## config.mk

```make
export PLATFORM = ihp-sg13g2
export DESIGN_NAME = uart_receiver
export DESIGN_NICKNAME = d
export VERILOG_FILES = /design/src/rtl/uart_receiver.sv
export SDC_FILE = /design/constraint.sdc
export NUM_CORES = 1
export LEC_CHECK = 0
export ABC_AREA = 1
export BUFFER_PORTS_ARGS = -buffer_cell sg13g2_buf_2
export CELL_PAD_IN_SITES_DETAIL_PLACEMENT = 1
export CELL_PAD_IN_SITES_GLOBAL_PLACEMENT = 2
export CORE_MARGIN = 20
export CORE_UTILIZATION = 36
export CTS_CLUSTER_SIZE = 7
export DETAILED_ROUTE_END_ITERATION = 8
export HOLD_SLACK_MARGIN = 0.1
export PLACE_DENSITY_LB_ADDON = 0.12
export SKIP_LAST_GASP = 1
export SLEW_MARGIN = 0
export SYNTH_ARGS = -nofsm -noshare
export SYNTH_HDL_FRONTEND = slang
export SYNTH_SLANG_ARGS = --single-unit
```

## constraint.sdc

```tcl
create_clock -name clk -period 1.6 [get_ports clk]
set_clock_uncertainty 0.1 [all_clocks]
set_input_delay 0.16 -clock clk [delete_from_list [all_inputs] [get_ports clk]]
set_output_delay 0.16 -clock clk [all_outputs]
set_load 0.01 [all_outputs]
```

## src/rtl/uart_receiver.sv

```systemverilog
// 8N1 UART receiver with mid-bit sampling and a small receive-byte FIFO.
// A byte is visible one cycle after its stop-bit sample; when the FIFO is full, incoming bytes are dropped and overflow is set.
module uart_receiver #(
    parameter int comm_clk_frequency = 50_000_000,
    parameter int baud_rate          = 115_200,
    parameter int FIFO_DEPTH         = 4
) (
    input  logic       clk,
    input  logic       reset,
    input  logic       uart_rx,
    output logic [7:0] rx_byte,
    output logic       rx_valid,
    input  logic       rx_ready,
    output logic       framing_error,
    output logic       overflow
);

    localparam int DIV = (comm_clk_frequency + baud_rate / 2) / baud_rate;
    localparam int CW  = $clog2(DIV);
    localparam int PW  = $clog2(FIFO_DEPTH);
    localparam logic [CW-1:0] C_HALF = CW'(DIV / 2 - 1);
    localparam logic [CW-1:0] C_FULL = CW'(DIV - 1);
    localparam logic [PW:0]   C_DEPTH = (PW + 1)'(FIFO_DEPTH);

    typedef enum logic [2:0] {
        S_IDLE, S_START, S_DATA, S_STOP, S_WAIT_IDLE
    } state_t;

    state_t          r_state;
    state_t          w_state_nxt;
    logic            r_sync1;
    logic            r_sync2;
    logic [1:0]      r_warm;
    logic            r_prev;
    logic [CW-1:0]   r_cnt;
    logic [2:0]      r_idx;
    logic [7:0]      r_shift;
    logic            r_framing_error;
    logic            r_overflow;
    logic [7:0]      r_mem [FIFO_DEPTH];
    logic [PW-1:0]   r_wr_ptr;
    logic [PW-1:0]   r_rd_ptr;
    logic [PW:0]     r_count;
    logic [7:0]      r_hold;

    logic w_rxs;
    logic w_fall;
    logic w_tick;
    logic w_load_half;
    logic w_load_full;
    logic w_shift_en;
    logic w_push;
    logic w_ferr;
    logic w_pop;
    logic w_full;
    logic w_wr;

    assign w_rxs  = r_sync2;
    assign w_fall = r_prev & ~w_rxs;
    assign w_tick = (r_cnt == '0);

    // r_warm keeps edge detection blind until the synchronizer holds real line samples,
    // so a line already low at reset release cannot look like a start edge.
    always_ff @(posedge clk) begin
        if (reset) begin
            r_sync1 <= 1'b1;
            r_sync2 <= 1'b1;
            r_warm  <= 2'b00;
            r_prev  <= 1'b0;
        end else begin
            r_sync1 <= uart_rx;
            r_sync2 <= r_sync1;
            r_warm  <= {r_warm[0], 1'b1};
            r_prev  <= r_sync2 & r_warm[1];
        end
    end

    always_ff @(posedge clk) begin
        if (reset) r_state <= S_IDLE;
        else       r_state <= w_state_nxt;
    end

    always_comb begin
        w_state_nxt = r_state;
        case (r_state)
            S_IDLE:      if (w_fall) w_state_nxt = S_START;
            S_START:     if (w_tick) w_state_nxt = w_rxs ? S_IDLE : S_DATA;
            S_DATA:      if (w_tick && r_idx == 3'd7) w_state_nxt = S_STOP;
            S_STOP:      if (w_tick) w_state_nxt = w_rxs ? S_IDLE : S_WAIT_IDLE;
            S_WAIT_IDLE: if (w_rxs) w_state_nxt = S_IDLE;
            default:     w_state_nxt = S_IDLE;
        endcase
    end

    always_comb begin
        w_load_half = 1'b0;
        w_load_full = 1'b0;
        w_shift_en  = 1'b0;
        w_push      = 1'b0;
        w_ferr      = 1'b0;
        case (r_state)
            S_IDLE:  w_load_half = w_fall;
            S_START: w_load_full = w_tick & ~w_rxs;
            S_DATA: begin
                w_shift_en  = w_tick;
                w_load_full = w_tick;
            end
            S_STOP: begin
                w_push = w_tick & w_rxs;
                w_ferr = w_tick & ~w_rxs;
            end
            default: ;
        endcase
    end

    always_ff @(posedge clk) begin
        if (reset) begin
            r_cnt   <= '0;
            r_idx   <= 3'd0;
            r_shift <= 8'h00;
        end else begin
            if (w_load_half)
                r_cnt <= C_HALF;
            else if (w_load_full)
                r_cnt <= C_FULL;
            else if (r_state != S_IDLE && r_state != S_WAIT_IDLE && !w_tick)
                r_cnt <= r_cnt - CW'(1);

            if (r_state == S_START && w_load_full)
                r_idx <= 3'd0;
            else if (w_shift_en) begin
                r_shift[r_idx] <= w_rxs;
                r_idx          <= r_idx + 3'd1;
            end
        end
    end

    always_ff @(posedge clk) begin
        if (reset) r_framing_error <= 1'b0;
        else       r_framing_error <= w_ferr;
    end

    assign w_pop  = rx_valid & rx_ready;
    assign w_full = (r_count == C_DEPTH);
    assign w_wr   = w_push & (~w_full | w_pop);

    always_ff @(posedge clk) begin
        if (w_wr) r_mem[r_wr_ptr] <= r_shift;
    end

    // r_hold keeps the last delivered byte on rx_byte once the FIFO runs empty.
    always_ff @(posedge clk) begin
        if (reset) begin
            r_wr_ptr   <= '0;
            r_rd_ptr   <= '0;
            r_count    <= '0;
            r_hold     <= 8'h00;
            r_overflow <= 1'b0;
        end else begin
            if (w_wr) r_wr_ptr <= r_wr_ptr + PW'(1);
            if (w_pop) begin
                r_rd_ptr <= r_rd_ptr + PW'(1);
                r_hold   <= r_mem[r_rd_ptr];
            end
            case ({w_wr, w_pop})
                2'b10:   r_count <= r_count + (PW + 1)'(1);
                2'b01:   r_count <= r_count - (PW + 1)'(1);
                default: r_count <= r_count;
            endcase
            if (w_push && w_full && !w_pop) r_overflow <= 1'b1;
        end
    end

    assign rx_valid      = (r_count != '0);
    assign rx_byte       = rx_valid ? r_mem[r_rd_ptr] : r_hold;
    assign framing_error = r_framing_error;
    assign overflow      = r_overflow;

endmodule

```

* Word level (Yosys, flattened, before mapping) *
Memories as Yosys holds them, arrays and structs flattened. A register that Yosys moved wholly into a read port is not among the register bits.
Index checks and enable logic that the tools add are counted.

storage, ports and cells
  bits in registers = 45
  memory bits (writable) = 32
  bits of input ports = 4
  output and inout port bits = 11
  logic and storage cells = 98
  memories = 1

cells by class
  add/sub/neg operators = 6
  magnitude comparators = 2
  eq/ne operators = 14
  mux-type cells = 25
  bitwise operators = 11
  reduce and logical (&&, ||, !) cells = 22

memories
  name   depth  width  read ports  clocked after memory_dff  wr ports  RTL line  RTL
  r_mem  4      8      1           1                         1         40        logic [7:0] r_mem [FIFO_DEPTH];

operators with widths
  cell                 number
  $mux 3               6
  $mux 9               2
  $mux 8               2
  $pmux 3 s5           1
  $ne 2x2->1 const B   5
  $eq 3x3->1 const B   3
  $logic_not 9->1      1
  $reduce_bool 3->1    3
  $sub 9x1->9 const B  1
  $bwmux 8             1
  $logic_and 1x1->1    7
  $mux 1               7
  $add 3x1->3 const B  2
  $and 1x1->1          6
  $eq 3x2->1 const B   2
  $mux 2               3
  $pmux 3 s2           1
  $reduce_or 2->1      3
  $reduce_and 5->1     1
  $add 2x1->2 const B  2
  $lt 3x4->1 const B   1
  $not 1->1            4
  $reduce_bool 2->1    2
  $demux 1 s3          1
  12 further kinds     13

* Longest topological paths before layout *
Gate-level depths: netlist (run 1).

  depth in word-level cells = 6
  mapped depth = 11
  gate-level depth less buffers = 11

* Worst setup path after synthesis (run 1) *
Ideal clock, no wire load.

  kind = reg2reg
  start point = reg r_cnt[0]
  end point = mem r_mem[3][3]
  data arrival time = 1.329 ns
  data required time = 1.373 ns
  slack = 0.044 ns
  stages on the path, launching flop included = 11
  cells stage by stage = dfrbpq_1 > nor2_2 > nand4_1 > nor3_2 > nand3_1 > nor3_2 > inv_2 > nor2_2 > nand2_2 > buf_8 > o21ai_1

on the way
  word-level cells in the longest chain between the ends = 6

ends and longest elaborated chain
  what                          RTL line  RTL
  from (decl)                   35        logic [CW-1:0] r_cnt;
  from (signal assigned)        127       r_cnt <= r_cnt - CW'(1);
  $logic_not 9->1               60        assign w_tick = (r_cnt == '0);
  $and 1x1->1                   109       w_push = w_tick & w_rxs;
  $mux 1                        101       case (r_state)
  $and 1x1->1                   145       assign w_wr = w_push & (~w_full | w_pop);
  $mux 1                        148       if (w_wr) r_mem[r_wr_ptr] <= r_shift;
  $mux 1 (implied by the code)  148
  to (decl)                     40

No other way between the ends.

* Worst setup path in the final report (run 1) *
  start point = reg r_cnt[1]
  end point = mem r_mem[1][5]

Same word-level chain as after synthesis.

==> results.py, run 1 <==
metrics = {
    "layout": {
        "antennaDiodeCount": 0,
        "seqCellArea_um2": 3870,
        "syn_to_final_growth_pct": 26.3,
        "n_fill_cell": 1285,
        "nets": 611,
        "multi_input_area_um2": 2630,
        "final_layout_size_suffix_gt1_share_pct": 14.9,
    },
    "critical_path": {
        "worstSetupPathType": "flop to flop",
        "start_kind": "flop",
        "arrival_ns": 1.70,
        "endpoint_kind": "flop",
        "cp_data_required_time_ns": 1.70,
        "cp_max_fo": 8,
    },
    "yosys": {
        "syn_area_per_cell_um2": 15.3,
        "syn_inst": 449,
        "synth_simple_gate_area_share_pct": 19.1,
        "yosysSeqAreaShare_pct": 56.2,
        "synth_compound_area_share_pct": 16.5,
        "synthMuxAreaShare_pct": 0,
        "syn-cell-area_um2": 6880,
        "synth_comb_area_leader": "simple AND/OR/NAND/NOR gates",
        "synth_xor_area_share_pct": 0.843,
        "synth_cell_types": 24,
        "ys_ff_latch": 79,
        "yosys_warnings": 1,
    },
    "routing": {
        "final_antenna_net_count": 0,
        "drc": 0,
        "detail_route.wl_per_cell_um": 21.1,
        "vias_per_cell": 5.31,
        "drt_iter0_markers": 104,
        "wl_um": 12800,
        "firstDrtPassIters": 4,
        "via_count": 3219,
    },
    "timing": {
        "fin_crit_ns": 1.60,
        "slew_headroom_pct": 88.6,
        "drv_fanout": 1,
        "rsz0062_at_grt": "yes",
        "tns_ns": 0,
        "finalHoldViolCount": 0,
        "clock.fmax_mhz": 626,
        "fin_crit_sh_pct": 99.9,
        "tightest_slew_ns": 0.286,
        "slew_viol_final": 0,
        "setup_viol": 0,
    },
    "floorplanning": {
        "rows": 35,
        "core_um2": 18200,
        "start_util_pct": 37.8,
        "fp.dieH_um": 178,
        "top_level_ports": 15,
        "die-area_um2": 31800,
        "tap_cells": 0,
        "die_w_um": 178,
    },
    "cts": {
        "cts_root_buf": "buf_4",
        "clock_path_buffers": 2,
        "clk_latency_ns": 0.34,
        "clock_sinks": 79,
        "path_clk_slew_ns": 0.03,
        "cts_tree": "done",
        "cts-buffers-inserted": 17,
        "htreeDepth": 4,
    },
    "power_and_ir_drop": {
        "switching_share_pct": 25.8,
        "ir_drop_mv": 17.6,
        "seqPwrFrac_pct": 52.6,
        "p_sw_mw": 1.54,
        "internal_power_mw": 4.42,
        "p_comb_share_pct": 25.9,
        "clkPwrFrac_pct": 21.5,
        "power_mw": 5.95,
        "power_density_nw_per_um2": 685,
        "power.leakage_nw": 576,
    },
    "grt": {
        "grt_overflow": 0,
        "grt_pass1_vias": 3418,
        "grt_max_degree": 17,
        "grt_pass1_wl_um": 20100,
        "antenna_found_initial": 0,
        "grt_use_total_pct": 5.55,
    },
    "hold_path": {
        "hold_class": "flop to flop",
    },
    "place": {
        "place.gp.congestion": 0.463,
        "hpwlAfterDp_um": 9410,
        "port_buffers": 14,
    },
    "run_status": {
        "status": "finished with violations",
        "violations": "max-fanout violations",
    },
    "run": {
        "cap_violations": 0,
    },
}
-- final cells by class --
type	instances	area share [%]
sequential	79	44.6
multi-input combinational	290	30.2
timing repair buffer	80	10.2
tie	79	6.60
clock buffer	17	4.51
inverter	60	3.90
clock inverter	1	0.0626
-- critical path, stage by stage (launching register included) --
cell and delay (ns):
dfrbpq_2 0.19, nor2_2 0.06, nand4_1 0.17, nor3_2 0.12, nand3_1 0.09, buf_2 0.11, nor3_2 0.13, inv_2 0.05
nor2_2 0.10, nand2_2 0.13, buf_8 0.12, o21ai_1 0.09
-- per-stage QoR --
step | std cells | hold slack, ns | instance area [µm²] | utilization [%] | setup slack [ns]
4_1_cts | 590 | 0.166 | 8240 | 45.2 | 0.000490
5_1_grt | 606 | 0.173 | 8690 | 47.7 | -0.124
3_3_place_gp | 564 | 0.153 | 7750 | 42.5 | 0.0380
6_report | 606 | 0.167 | 8690 | 47.7 | 0.00163
3_5_place_dp | 564 | 0.158 | 7750 | 42.5 | -0.0187
2_1_floorplan | 527 | 0.146 | 7450 | - | 0.0438
-- cell usage in the layout (no fill, tap or decap), drive strengths merged --
cell / n
nand3: 14
xnor2: 4
nand4: 1
nor4: 5
o21ai: 68
nor2b: 5
a21oi: 57
nand2b: 6
nand2: 63
buf: 94
and2: 1
and3: 3
dlygate4sd3: 3
inv: 61
dfrbpq: 79
tiehi: 79
nor2: 44
nor3: 19
-- cell usage after synthesis --
cell / count / area (µm²)
nand2_2: 2 / 21.8
nor3_1: 17 / 154
a21oi_1: 57 / 517
inv_2: 1 / 7.26
buf_1: 13 / 94.3
dfrbpq_1: 79 / 3870
nor4_1: 5 / 54.4
and2_1: 1 / 9.07
nor3_2: 2 / 32.7
buf_4: 1 / 14.5
nor2_2: 2 / 21.8
nand3_1: 14 / 127
xnor2_1: 4 / 58.1
buf_2: 4 / 36.3
nand2b_1: 6 / 54.4
o21ai_1: 68 / 617
nand4_1: 1 / 10.9
tiehi: 1 / 7.26
buf_8: 1 / 23.6
nor2_1: 42 / 305
and3_1: 3 / 38.1
nor2b_1: 5 / 45.4
inv_1: 59 / 321
nand2_1: 61 / 443
-- power groups by stage --
| stage | combinational, mW | clock (mW) | sequential (mW) |
|---|---|---|---|
| finish | 1.54 | 1.28 | 3.13 |
| global route | 1.75 | 1.40 | 3.15 |
| CTS | 1.40 | 1.32 | 3.12 |
| detailed placement | 1.35 | 0 | 3.15 |
| global placement | 1.32 | 0 | 3.14 |
| floorplan | 0.872 | 0 | 3.11 |
-- flip-flops by register name (all words and copies together) (netlist names), 2 cells and up, named ones only --
signal / cells
r_rd_ptr: 2
r_cnt: 9
r_idx: 3
r_warm: 2
r_mem: 32
r_state: 3
r_hold: 8
r_shift: 8
r_count: 3
r_wr_ptr: 2
-- final timing paths --
kind	endpoint	slack (ns)	depth (start not counted)	start
setup / recovery	r_mem[1][5]	0.002	11	r_cnt[1]
hold / removal	r_warm[1]	0.17	1	r_warm[0]
setup reg to reg	r_mem[1][5]	0.002	11	r_cnt[1]
hold reg to reg	r_warm[1]	0.17	1	r_warm[0]
-- routing by layer --
| layer | up-vias | GRT usage [%] | wire length [µm] | part of all wire (%) |
|---|---|---|---|---|
| Metal1 | 1774 | - | - | - |
| Metal5 | - | 0 | 0 | 0 |
| Metal4 | 0 | 0 | 38 | 0.30 |
| Metal2 | 1433 | 13.4 | 7150 | 56 |
| Metal3 | 12 | 9.26 | 5580 | 44 |
-- cell families (layout without fill, tap and decap cells) --
family                 after synthesis  count (layout)
AO/OA/AOI/OAI                      125             125
XOR/XNOR                             4               4
buffers and inverters               79             158
flip-flops                          79              79
other                                1              79
AND/OR/NAND/NOR                    161             161
-- what timing repair did --
action,in CTS,in global routing
gates resized for setup,2,53
setup endpoints to repair,12,58
pin swaps,0,9
setup buffers,5,18
hold buffers,3,0
endpoints found under the hold margin,8,0
gates cloned,0,0
No activity file was read; power rests on OpenSTA's default activity.
==> inputs of run 2 (changes only) <==
--- a/config.mk
+++ b/config.mk
@@ -7,10 +7,8 @@
 export LEC_CHECK = 0
 export ABC_AREA = 1
 export BUFFER_PORTS_ARGS = -buffer_cell sg13g2_buf_2
-export CELL_PAD_IN_SITES_DETAIL_PLACEMENT = 1
-export CELL_PAD_IN_SITES_GLOBAL_PLACEMENT = 2
 export CORE_MARGIN = 20
-export CORE_UTILIZATION = 36
+export CORE_UTILIZATION = 54
 export CTS_CLUSTER_SIZE = 7
 export DETAILED_ROUTE_END_ITERATION = 8
 export HOLD_SLACK_MARGIN = 0.1
==> run 2 against run 1 <==
Die area shrank 26%. Critical endpoint is now r_shift[6]. Final cell count down 0.99%. The run ends with max-fanout violations, negative setup slack unresolved. Utilization increased by 22 points. Global-route usage grew 0.93 points. Final area is 1.5% lower. Critical path depth is 1 lower.
==> results.py, run 2 (same netlist as run 1, synthesis figures left out) <==
metrics = {
    "power_and_ir_drop": {
        "ir_drop_mv": 14.3,
        "power_density_nw_per_um2": 683,
        "power.leakage_nw": 276,
    },
    "place": {
        "place.gp.congestion": 0.478,
        "hpwlAfterDp_um": 8250,
        "port_buffers": 14,
        "dp.cells": 557,
        "place_ws_ns": -0.0231,
        "post_dp_cell_area_um2": 7680,
    },
    "cts": {
        "cts_tree": "done",
        "cts_root_buf": "buf_4",
        "clock_sinks": 79,
        "htreeDepth": 4,
        "clk_latency_ns": 0.33,
        "path_clk_slew_ns": 0.03,
        "cts-buffers-inserted": 17,
        "clock_path_buffers": 2,
    },
    "layout": {
        "layout_commonest_cell": "tiehi",
        "multi_input_area_um2": 2630,
        "seqCellArea_um2": 3880,
        "antennaDiodeCount": 0,
        "final_area_um2": 8560,
        "layout.cells.non_filler": 600,
        "largest_register_ffs": 32,
        "nets": 605,
        "syn_to_final_growth_pct": 24.4,
        "final_layout_size_suffix_gt1_share_pct": 14.3,
        "final_util_pct": 69.6,
        "regMostFlops": "r_mem",
        "layout_common_cells": "tiehi (79), dfrbpq_1 (76), o21ai_1 (68), nand2_1 (58), inv_1 (55)",
        "top_regs": "r_mem: 32 flops, r_cnt: 9 flops",
        "n_fill_cell": 606,
    },
    "floorplanning": {
        "start_util_pct": 55.9,
        "top_level_ports": 15,
        "rows": 29,
        "core_um2": 12300,
        "fp.dieH_um": 153,
        "die_w_um": 153,
        "die-area_um2": 23400,
        "tap_cells": 0,
    },
    "timing": {
        "slew_headroom_pct": 90.3,
        "setup_slack_ns": -0.00200,
        "drv_fanout": 1,
        "finalHoldViolCount": 0,
        "clock.fmax_mhz": 624,
        "fin_crit_ns": 1.60,
        "hold_ws_ns": 0.164,
        "fin_crit_sh_pct": 100,
        "rsz0062_at_grt": "yes",
        "tightest_slew_ns": 0.244,
        "setup_viol": 1,
        "slew_viol_final": 0,
    },
    "grt": {
        "grt_pass1_vias": 3151,
        "grt_max_degree": 17,
        "grt_pass1_wl_um": 17800,
        "grt_overflow": 0,
        "grt_use_total_pct": 6.48,
        "antenna_found_initial": 0,
    },
    "routing": {
        "drc": 0,
        "wl_um": 11300,
        "vias_per_cell": 5.45,
        "drt_iter0_markers": 176,
        "final_antenna_net_count": 0,
        "via_count": 3268,
        "firstDrtPassIters": 4,
        "detail_route.wl_per_cell_um": 18.9,
    },
    "run_status": {
        "status": "finished with violations",
        "violations": "max-fanout violations, negative setup slack",
    },
    "hold_path": {
        "hold_class": "flop to flop",
    },
    "critical_path": {
        "endpoint_kind": "flop",
        "start_kind": "flop",
        "worstSetupPathType": "flop to flop",
        "arrival_ns": 1.71,
        "cp_data_required_time_ns": 1.71,
        "cp_max_fo": 4,
    },
    "run": {
        "cap_violations": 0,
    },
}
-- run 2: worst paths after layout --
check,from,endpoint,slack [ns],cells after the start
worst max register to register,r_cnt[0],r_shift[6],-0.002,10
worst max-delay path,r_cnt[0],r_shift[6],-0.002,10
worst min-delay path,r_warm[0],r_warm[1],0.16,1
worst min register to register,r_warm[0],r_warm[1],0.16,1
-- run 2: layout make-up --
cell class	instances	area share, %
flip-flops and latches	79	45.3
multi-input cells	290	30.7
repair buffers	74	8.73
tie cells	79	6.69
clock buffers	17	4.58
inverters	60	3.98
clock inverters	1	0.0636
-- run 2: per-layer routing --
| metal | up-vias | GRT usage (%) | routed length [µm] |
|---|---|---|---|
| Metal2 | 1437 | 17.0 | 6500 |
| Metal5 | - | 0 | 0 |
| Metal4 | 0 | 0.0780 | 351 |
| Metal1 | 1763 | - | - |
| Metal3 | 68 | 9.70 | 4490 |
-- run 2: power by group --
group          switching [mW]  internal, mW  total, mW
combinational           0.875         0.592       1.47
sequential              0.112          3.02       3.13
clock                   0.497         0.754       1.25
-- run 2: metrics by stage --
step / TNS [ns] / power (mW)
2_1_floorplan: 0 / 3.98
3_3_place_gp: 0 / 4.40
3_5_place_dp: -0.0319 / 4.44
4_1_cts: 0 / 5.71
5_1_grt: -2.10 / 6.13
6_report: -0.00200 / 5.85
-- run 2: timing repair --
action / CTS / global route
setup buffers: 1 / 22
endpoints found under the hold margin: 8 / 0
setup endpoints to repair: 9 / 56
resized for setup: 2 / 52
pin swaps: 1 / 7
hold buffers: 3 / 0
-- run 2: critical path: stages, from the launching register on --
cell and delay [ns]:
dfrbpq_2 0.19, nor2_2 0.07, nand4_1 0.14, nor3_2 0.13, nand3_1 0.18, buf_1 0.12
nor2b_2 0.08, nand2b_1 0.14, nor3_2 0.17, o21ai_1 0.10, nor2b_1 0.06
==> inputs of run 3 (changes only) <==
--- a/config.mk
+++ b/config.mk
@@ -11,6 +11,7 @@
 export CORE_UTILIZATION = 54
 export CTS_CLUSTER_SIZE = 7
 export DETAILED_ROUTE_END_ITERATION = 8
+export GPL_TIMING_DRIVEN = 0
 export HOLD_SLACK_MARGIN = 0.1
 export PLACE_DENSITY_LB_ADDON = 0.12
 export SKIP_LAST_GASP = 1
==> run 3 against run 2 <==
Final cell count increased by 4.0%. Sequential cell count stayed put. First-iteration DRC count up 34%. Combinational power up 24%. The run still ends with max-fanout violations, negative setup slack unresolved. Clock-buffer cell count unchanged. Hold slack better by 0.0085 ns. Critical path depth is 3 higher. Fmax fell by 3.6%. Final area increased by 5.3%.
==> results.py, run 3 (same netlist as run 1, synthesis figures left out) <==
metrics = {
    "timing": {
        "slew_headroom_pct": 89.5,
        "finalHoldViolCount": 0,
        "setup_slack_ns": -0.0620,
        "hold_ws_ns": 0.172,
        "setup_viol": 22,
        "fin_crit_sh_pct": 104,
        "clock.fmax_mhz": 602,
        "rsz0062_at_grt": "yes",
        "tightest_slew_ns": 0.262,
        "fin_crit_ns": 1.66,
        "drv_fanout": 1,
        "slew_viol_final": 0,
    },
    "layout": {
        "final_layout_size_suffix_gt1_share_pct": 17.9,
        "antennaDiodeCount": 0,
        "layout_common_cells": "tiehi (79), dfrbpq_1 (75), o21ai_1 (68), inv_1 (54), a21oi_1 (53)",
        "regMostFlops": "r_mem",
        "largest_register_ffs": 32,
        "nets": 629,
        "layout_commonest_cell": "tiehi",
        "top_regs": "r_mem: 32 flops, r_cnt: 9 flops",
        "final_util_pct": 73.2,
        "syn_to_final_growth_pct": 31.0,
        "layout.cells.non_filler": 624,
        "final_area_um2": 9020,
    },
    "routing": {
        "drc": 0,
        "via_count": 3500,
        "firstDrtPassIters": 5,
        "final_antenna_net_count": 0,
        "wl_um": 13600,
        "vias_per_cell": 5.61,
        "detail_route.wl_per_cell_um": 21.8,
        "drt_iter0_markers": 235,
    },
    "run_status": {
        "status": "finished with violations",
        "violations": "max-fanout violations, negative setup slack",
    },
    "grt": {
        "grt_use_total_pct": 7.79,
        "grt_pass1_wl_um": 20800,
        "grt_pass1_vias": 3344,
        "grt_max_degree": 17,
        "antenna_found_initial": 0,
        "grt_overflow": 0,
    },
    "power_and_ir_drop": {
        "power.leakage_nw": 263,
        "power_density_nw_per_um2": 689,
        "ir_drop_mv": 8.65,
    },
    "place": {
        "dp.cells": 558,
        "hpwlAfterDp_um": 9040,
        "port_buffers": 14,
        "post_dp_cell_area_um2": 7700,
        "place_ws_ns": -0.561,
        "place.gp.congestion": 0.485,
    },
    "critical_path": {
        "regToRegStartpoint": "r_cnt[0]",
        "start_kind": "flop",
        "endpoint_kind": "flop",
        "cp_max_fo": 7,
        "reg2reg_depth": 13,
        "arrival_ns": 1.77,
        "r2r_end": "r_mem[3][4]",
        "worstSetupPathType": "flop to flop",
        "endpoint": "r_mem[3][4]",
        "r2r_slack_ns": -0.06,
        "worstSetupStartpoint": "r_cnt[0]",
        "cp_data_required_time_ns": 1.71,
    },
    "floorplanning": {
        "rows": 29,
        "die-area_um2": 23400,
        "tap_cells": 0,
        "start_util_pct": 55.9,
        "core_um2": 12300,
        "fp.dieH_um": 153,
        "top_level_ports": 15,
        "die_w_um": 153,
    },
    "hold_path": {
        "hold_class": "flop to flop",
    },
    "cts": {
        "clock_sinks": 79,
        "clk_latency_ns": 0.33,
        "htreeDepth": 4,
        "cts-buffers-inserted": 17,
        "cts_root_buf": "buf_4",
        "path_clk_slew_ns": 0.03,
        "cts_tree": "done",
        "clock_path_buffers": 2,
    },
    "run": {
        "cap_violations": 0,
    },
}
run 3: worst min-delay path by stage:
stage,depth (start not counted),end,start
after floorplan,1,r_warm[1],r_warm[0]
after global placement,1,r_warm[1],r_warm[0]
after detailed placement,1,r_sync2,r_sync1
after CTS,1,r_warm[1],r_warm[0]
after global routing,1,r_warm[1],r_warm[0]
final,1,r_warm[1],r_warm[0]
run 3: what timing repair did:
action | in CTS | in global routing
setup buffers | 22 | 25
endpoints found under the setup margin | 63 | 69
hold endpoints to repair | 13 | 0
hold buffers | 3 | 0
resized for setup | 52 | 47
pin swaps | 13 | 17
run 3: area by class of cell:
type / count / area [µm²]
Clock buffer: 17 / 392
Inverter: 60 / 343
Buffer: 18 / 223
Fill cell: 554 / 3300
Tie cell: 79 / 573
Multi-Input combinational cell: 290 / 2650
Sequential cell: 79 / 3880
Timing Repair Buffer: 80 / 954
Clock inverter: 1 / 5.44
run 3: through the flow:
stage / power (mW) / TNS [ns]
2_1_floorplan: 3.98 / 0
3_3_place_gp: 4.38 / -12.03
3_5_place_dp: 4.48 / -18.09
4_1_cts: 5.89 / -1.40
5_1_grt: 6.52 / -5.60
6_report: 6.21 / -0.553
run 3: report_power, final:
group          switching (mW)  total, mW  internal [mW]
Sequential              0.115       3.13           3.02
Combinational            1.03       1.83          0.803
Clock                   0.496       1.25          0.755
run 3: critical path, stage by stage, from the launching register on:
cell and delay (ns):
dfrbpq_2 0.19, nor2_2 0.07, nand4_1 0.17, nor3_2 0.11, nand3_1 0.15, nor3_2 0.13, buf_2 0.12, inv_2 0.03
nor2_2 0.08, nand2_2 0.09, buf_2 0.10, buf_8 0.08, nand2_1 0.05, o21ai_1 0.07
run 3: per-layer routing:
layer | GRT usage [%] | share of wire, % | routed length (µm)
Metal2 | 20.8 | 53 | 7250
Metal3 | 11.3 | 41 | 5530
Metal4 | 0.214 | 6.0 | 815
Metal5 | 0 | 0.0074 | 1
